==> src/rtl/sp1_ram2p.sv <==
// sp1_ram2p: simple dual-port RAM with byte-enable writes, registered reads and a built-in clear engine
module sp1_ram2p #(
  parameter int DW = 32,
  parameter int AW = 6,
  parameter bit BYPASS = 1'b1
) (
  input  logic            clk,
  input  logic            rst,
  input  logic            wcs,
  input  logic [DW/8-1:0] wbe,
  input  logic [AW-1:0]   wadr,
  input  logic [DW-1:0]   din,
  input  logic            rcs,
  input  logic [AW-1:0]   radr,
  output logic [DW-1:0]   dout,
  input  logic            clr,
  output logic            busy,
  output logic            acc_err
);
  localparam int NB = DW / 8;
  typedef enum logic {CLEAR, IDLE} state_t;
  state_t state, state_n;
  logic [AW-1:0] cnt, cnt_n;
  logic [DW-1:0] mem [2**AW];
  logic [DW-1:0] wdat, rdat;
  logic idle_acc;
  always_comb begin
    state_n = state == CLEAR ? (&cnt ? IDLE : CLEAR) : (clr ? CLEAR : IDLE);
    cnt_n = state == CLEAR ? cnt + 1'b1 : '0;
  end
  assign busy = state == CLEAR;
  assign idle_acc = !busy && !clr && !rst;
  always_comb begin
    wdat = mem[wadr];
    for (int i = 0; i < NB; i++) wdat[8*i+:8] = wbe[i] ? din[8*i+:8] : wdat[8*i+:8];
  end
  assign rdat = BYPASS && wcs && wadr == radr ? wdat : mem[radr];
  always_ff @(posedge clk) begin
    if (rst) begin
      state   <= CLEAR;
      cnt     <= '0;
      dout    <= '0;
      acc_err <= 1'b0;
    end else begin
      state   <= state_n;
      cnt     <= cnt_n;
      acc_err <= busy && (wcs || rcs);
      dout    <= !idle_acc ? '0 : rcs ? rdat : dout;
    end
  end
  always_ff @(posedge clk) begin
    if (busy && !rst) mem[cnt] <= '0;
    else if (idle_acc && wcs) mem[wadr] <= wdat;
  end
endmodule

==> config.mk <==
export PLATFORM = ihp-sg13g2
export DESIGN_NAME = sp1_ram2p
export DESIGN_NICKNAME = d
export VERILOG_FILES = /design/src/rtl/sp1_ram2p.sv
export SDC_FILE = /design/constraint.sdc
export NUM_CORES = 2
export LEC_CHECK = 0
export BUFFER_PORTS_ARGS = -buffer_cell sg13g2_buf_2
export CAP_MARGIN = 20
export CORE_MARGIN = 20
export CORE_UTILIZATION = 55
export DETAILED_ROUTE_END_ITERATION = 10
export HOLD_SLACK_MARGIN = 0.05
export PLACE_DENSITY_LB_ADDON = 0.05
export SYNTH_ARGS = -nofsm -noshare
export SYNTH_HDL_FRONTEND = slang
export SYNTH_SLANG_ARGS = --single-unit
==> constraint.sdc <==
create_clock -name clk -period 1.7 [get_ports clk]
set_input_delay 0.34 -clock clk [delete_from_list [all_inputs] [get_ports clk]]
set_output_delay 0.34 -clock clk [all_outputs]
set_load 0.02 [all_outputs]
==> impl_results.rst <==
.. list-table::
   :header-rows: 1

   * - Metric
     - Value
   * - Area occupied by multi-input gates
     - 91,700 um2
   * - Worst slew margin relative to its limit
     - between 80% and 90%
   * - Total number of vias
     - 92,400
   * - Violations in the final reports
     - max-fanout violations, negative setup slack
   * - Area growth syn-to-layout
     - 30.6%
   * - Clock tree from TritonCTS
     - done
   * - Crit path max fanout
     - 8
   * - Yosys warning total
     - 1
   * - Detailed-route vias per instance
     - 6.94
   * - Metal2 Use GR
     - between 40 and 50%
   * - Source-to-sink clock delay at the later pin of the worst-skew pair
     - about 0.48 ns
   * - Global-route wire length before repair
     - roughly 860 mm
   * - Final setup violation count
     - approximately 2,100
   * - Share of Yosys cell area claimed by the top area cell type
     - about half
   * - Endpoint kind of the worst setup timing path
     - register
   * - Sequential cell area
     - approximately 100,000 um2
   * - Sequential element share of the synthesized area
     - between 40 and 50%
   * - # port buffers
     - 86
   * - H-tree level count
     - 6
   * - I/O pin cnt
     - 87
   * - Simple-gate share of the synthesized area
     - between 7 and 8%
   * - Element type at the critical path start
     - input pin
   * - Highest attainable clock frequency
     - ~500 MHz
   * - Synthesized cell area
     - between 200,000 and 250,000 um2
   * - Power density relative to cell area
     - 435 nW/um2
   * - Maximum number of pins on one net before global-route repair
     - 17
   * - Max cap viols
     - 0
   * - Total DRC errors in the routed layout
     - 0
   * - Worst setup slack before clock tree synthesis
     - -1.21 ns
   * - Share of cell area taken by muxes after synthesis
     - approximately a quarter
   * - Post-DR wirelength/cell
     - approximately 48 um
   * - Count of cell types in the netlist
     - 39
   * - Worst-case clock skew
     - between 0.015 and 0.02 ns
   * - FF+latch count, synth
     - around 2,100
   * - Layer with the highest usage after global routing
     - Metal2
   * - Well-Tap Cells
     - 0
   * - Share of cells above drive strength 1
     - about 19%
   * - Setup tns final
     - -294.63 ns
   * - Number of sinks driven by the clock tree
     - 2,088
   * - Placed Instances
     - around 13,000
   * - Fillcell total
     - around 15,000
   * - Metal4 track utilization from global routing
     - 1.81%
   * - Gate count of the mapped netlist
     - between 9,000 and 10,000
   * - CTS buffer count
     - 342
   * - CTS clock-pin slew for the worst setup and hold paths
     - around 0.02 ns
   * - Root Buffer
     - buf_16
   * - Remaining number of nets flagged by the antenna check after routing
     - 0
   * - GRT Util Overall
     - between 15 and 20%
   * - Number of max-fanout violations in the final report
     - 1
   * - Fin Hold WS
     - ~0.25 ns
   * - Xor/xnor share of the synthesized area
     - less than 1%
   * - Number of buffers between clock root and the deepest sink
     - 4
   * - Hold Crit Class
     - input pin to register
   * - Worst voltage drop across the vdd grid
     - 16,500 uV
   * - Path type of the worst setup path
     - input pin to register
   * - Post-layout net count
     - between 10,000 and 15,000
   * - Largest cells by area after synthesis
     - dfrbpq_1, mux4_1, mux2_1
   * - Number of global-route vias before repair
     - 89,900
   * - Largest family of logic cells by synthesized area
     - multiplexers
   * - Slew Viols, Final
     - 0
   * - Count of final hold-check violations
     - 0
   * - Cell type with the largest total area after synthesis
     - dfrbpq_1
   * - X dimension of the die
     - roughly 660 um
   * - Drt initial violations
     - between 8,000 and 9,000
   * - Core region area
     - ~380,000 um2
   * - Routability-driven placement congestion ratio
     - 0.543
   * - Global Route Metal3 Usage
     - between 30% and 40%
   * - Overflow left after global routing
     - 0
   * - Setup repair after global routing missed its margin
     - true
   * - Fin crit share
     - 119%
   * - Post-Place Cell Area
     - 248,000 um2
   * - Die extent in y
     - approximately 660 um
   * - Number of core rows
     - 163
   * - Syn_area_per_cell
     - ~23 um2
   * - P_leak
     - 9130 nW
   * - Starting density of the core
     - 55.6%
   * - Actual slew at the worst max-slew pin
     - a little under 0.5 ns
   * - Total detailed-routing wirelength
     - ~630 mm
   * - Ys flop type
     - dfrbpq_1
   * - Die Outline Area
     - about 440,000 um2
   * - Final Non-Filler Cells
     - roughly 13,000
   * - Pre-Repair DR Iteration Count
     - 5
   * - Minimum setup slack in the final design
     - -0.321 ns
   * - Run status
     - finished with violations
   * - Post-synthesis compound-gate area fraction
     - 8.70%
   * - Number of antenna violations at the first check in global routing
     - 8
   * - Post-DP HPWL
     - a little under 500 mm
   * - Arrival time of data at the critical path endpoint
     - between 2 and 2.5 ns
   * - Critical Path RT
     - between 2 and 2.5 ns
   * - Cell area after layout
     - 278,000 um2
   * - Final critical-path required period
     - 2.02 ns
[registers in the layout, indices dropped and copies added, names as in the netlist]
register	cells
acc_err	1
cnt	6
dout	32
mem	2048
state	1
[what timing repair did]
item / 4_1_cts / 5_1_grt
endpoints found under the setup margin: 2078 / 2079
endpoints found under the hold margin: 1 / 0
hold buffers: 1 / 0
gates resized for setup: 787 / 311
pin swaps: 187 / 138
setup buffers: 234 / 79
[placed cells by master, fill, tap and decap left out, drive strengths merged, types with 14 or more instances in the layout]
cell type  Yosys  layout
o21ai       1534    1534
a21o          27      27
nor3          28      28
mux2         905     905
a21oi         94      94
and2          32      32
and3          14      14
nor2b         45      45
nand3         53      53
nand2       1561    1561
mux4        1062    1062
buf         1088    3157
inv           51      51
nor4          24      24
nand2b        72      72
tiehi          1    2088
a22oi        190     190
nand4         19      19
dfrbpq      2088    2088
a221oi        92      92
nor2          95      95
or2           44      44
[routing by layer]
layer / routed length [um] / vias to the layer above
Metal1: - / 42900
Metal2: 290000 / 44600
Metal3: 291000 / 4618
Metal4: 49600 / 216
Metal5: 4660 / -
[area by class of cell]
cell class              count  area share, %
flip-flops and latches   2088           36.8
diodes                      2        0.00391
multi-input cells        5920           33.0
repair buffers           2801           18.8
tie cells                2088           5.45
inverters                  51          0.108
clock buffers             357           5.82
[Yosys cell counts, types with 32 or more instances]
master       n
nor2_1      91
buf_8      365
mux4_1    1062
o21ai_1   1534
dfrbpq_1  2088
a221oi_1    92
or2_1       44
nand2b_1    72
a21oi_1     90
nor2b_1     43
buf_16      48
inv_1       49
nand3_1     53
buf_1       55
nand2_1   1554
a22oi_1    190
and2_1      32
buf_4      455
buf_2      165
mux2_1     905
[metrics by stage]
| step | power [W] | utilization (%) |
|---|---|---|
| 6_report | 0.121 | 72.6 |
| 3_3_place_gp | 0.0744 | 64.8 |
| 5_1_grt | 0.123 | 72.6 |
| 4_1_cts | 0.120 | 71.7 |
| 3_5_place_dp | 0.0745 | 64.8 |
| 2_1_floorplan | 0.0721 | - |
[power by group]
group,switching (W),internal (W),total [W]
sequential,0.00000377,0.0666,0.0666
clock,0.0161,0.0306,0.0466
combinational,0.00352,0.00438,0.00790
[path summary, 6_finish.rpt]
kind / startpoint / end / slack [ns] / cells after the start
worst max register to register: state$_SDFF_PP0_ / dout[5]$_SDFFE_PP0P_ / -0.29 / 13
worst min register to register: mem[53][31]$_DFFE_PP_ / mem[53][31]$_DFFE_PP_ / 0.29 / 2
worst max-delay path: radr[2] / dout[5]$_SDFFE_PP0P_ / -0.32 / 14
worst min-delay path: din[31] / dout[31]$_SDFFE_PP0P_ / 0.25 / 4
[cell families after synthesis]
kind of cell,after synthesis
xor+xnor,6
simple gates,2010
other cells,1
compound gates,1937
flops,2088
buf+inv,1139
mux,1967
[worst max-delay path, stage by stage]
cell      delay [ns]
buf_2           0.13
buf_8           0.15
buf_2           0.24
inv_1           0.10
a21oi_1         0.10
o21ai_1         0.08
a221oi_1        0.23
buf_4           0.20
buf_1           0.09
nand2_2         0.08
buf_16          0.11
a221oi_1        0.26
buf_4           0.20
nor2_1          0.05
No activity file was read; power rests on OpenSTA's default activity.
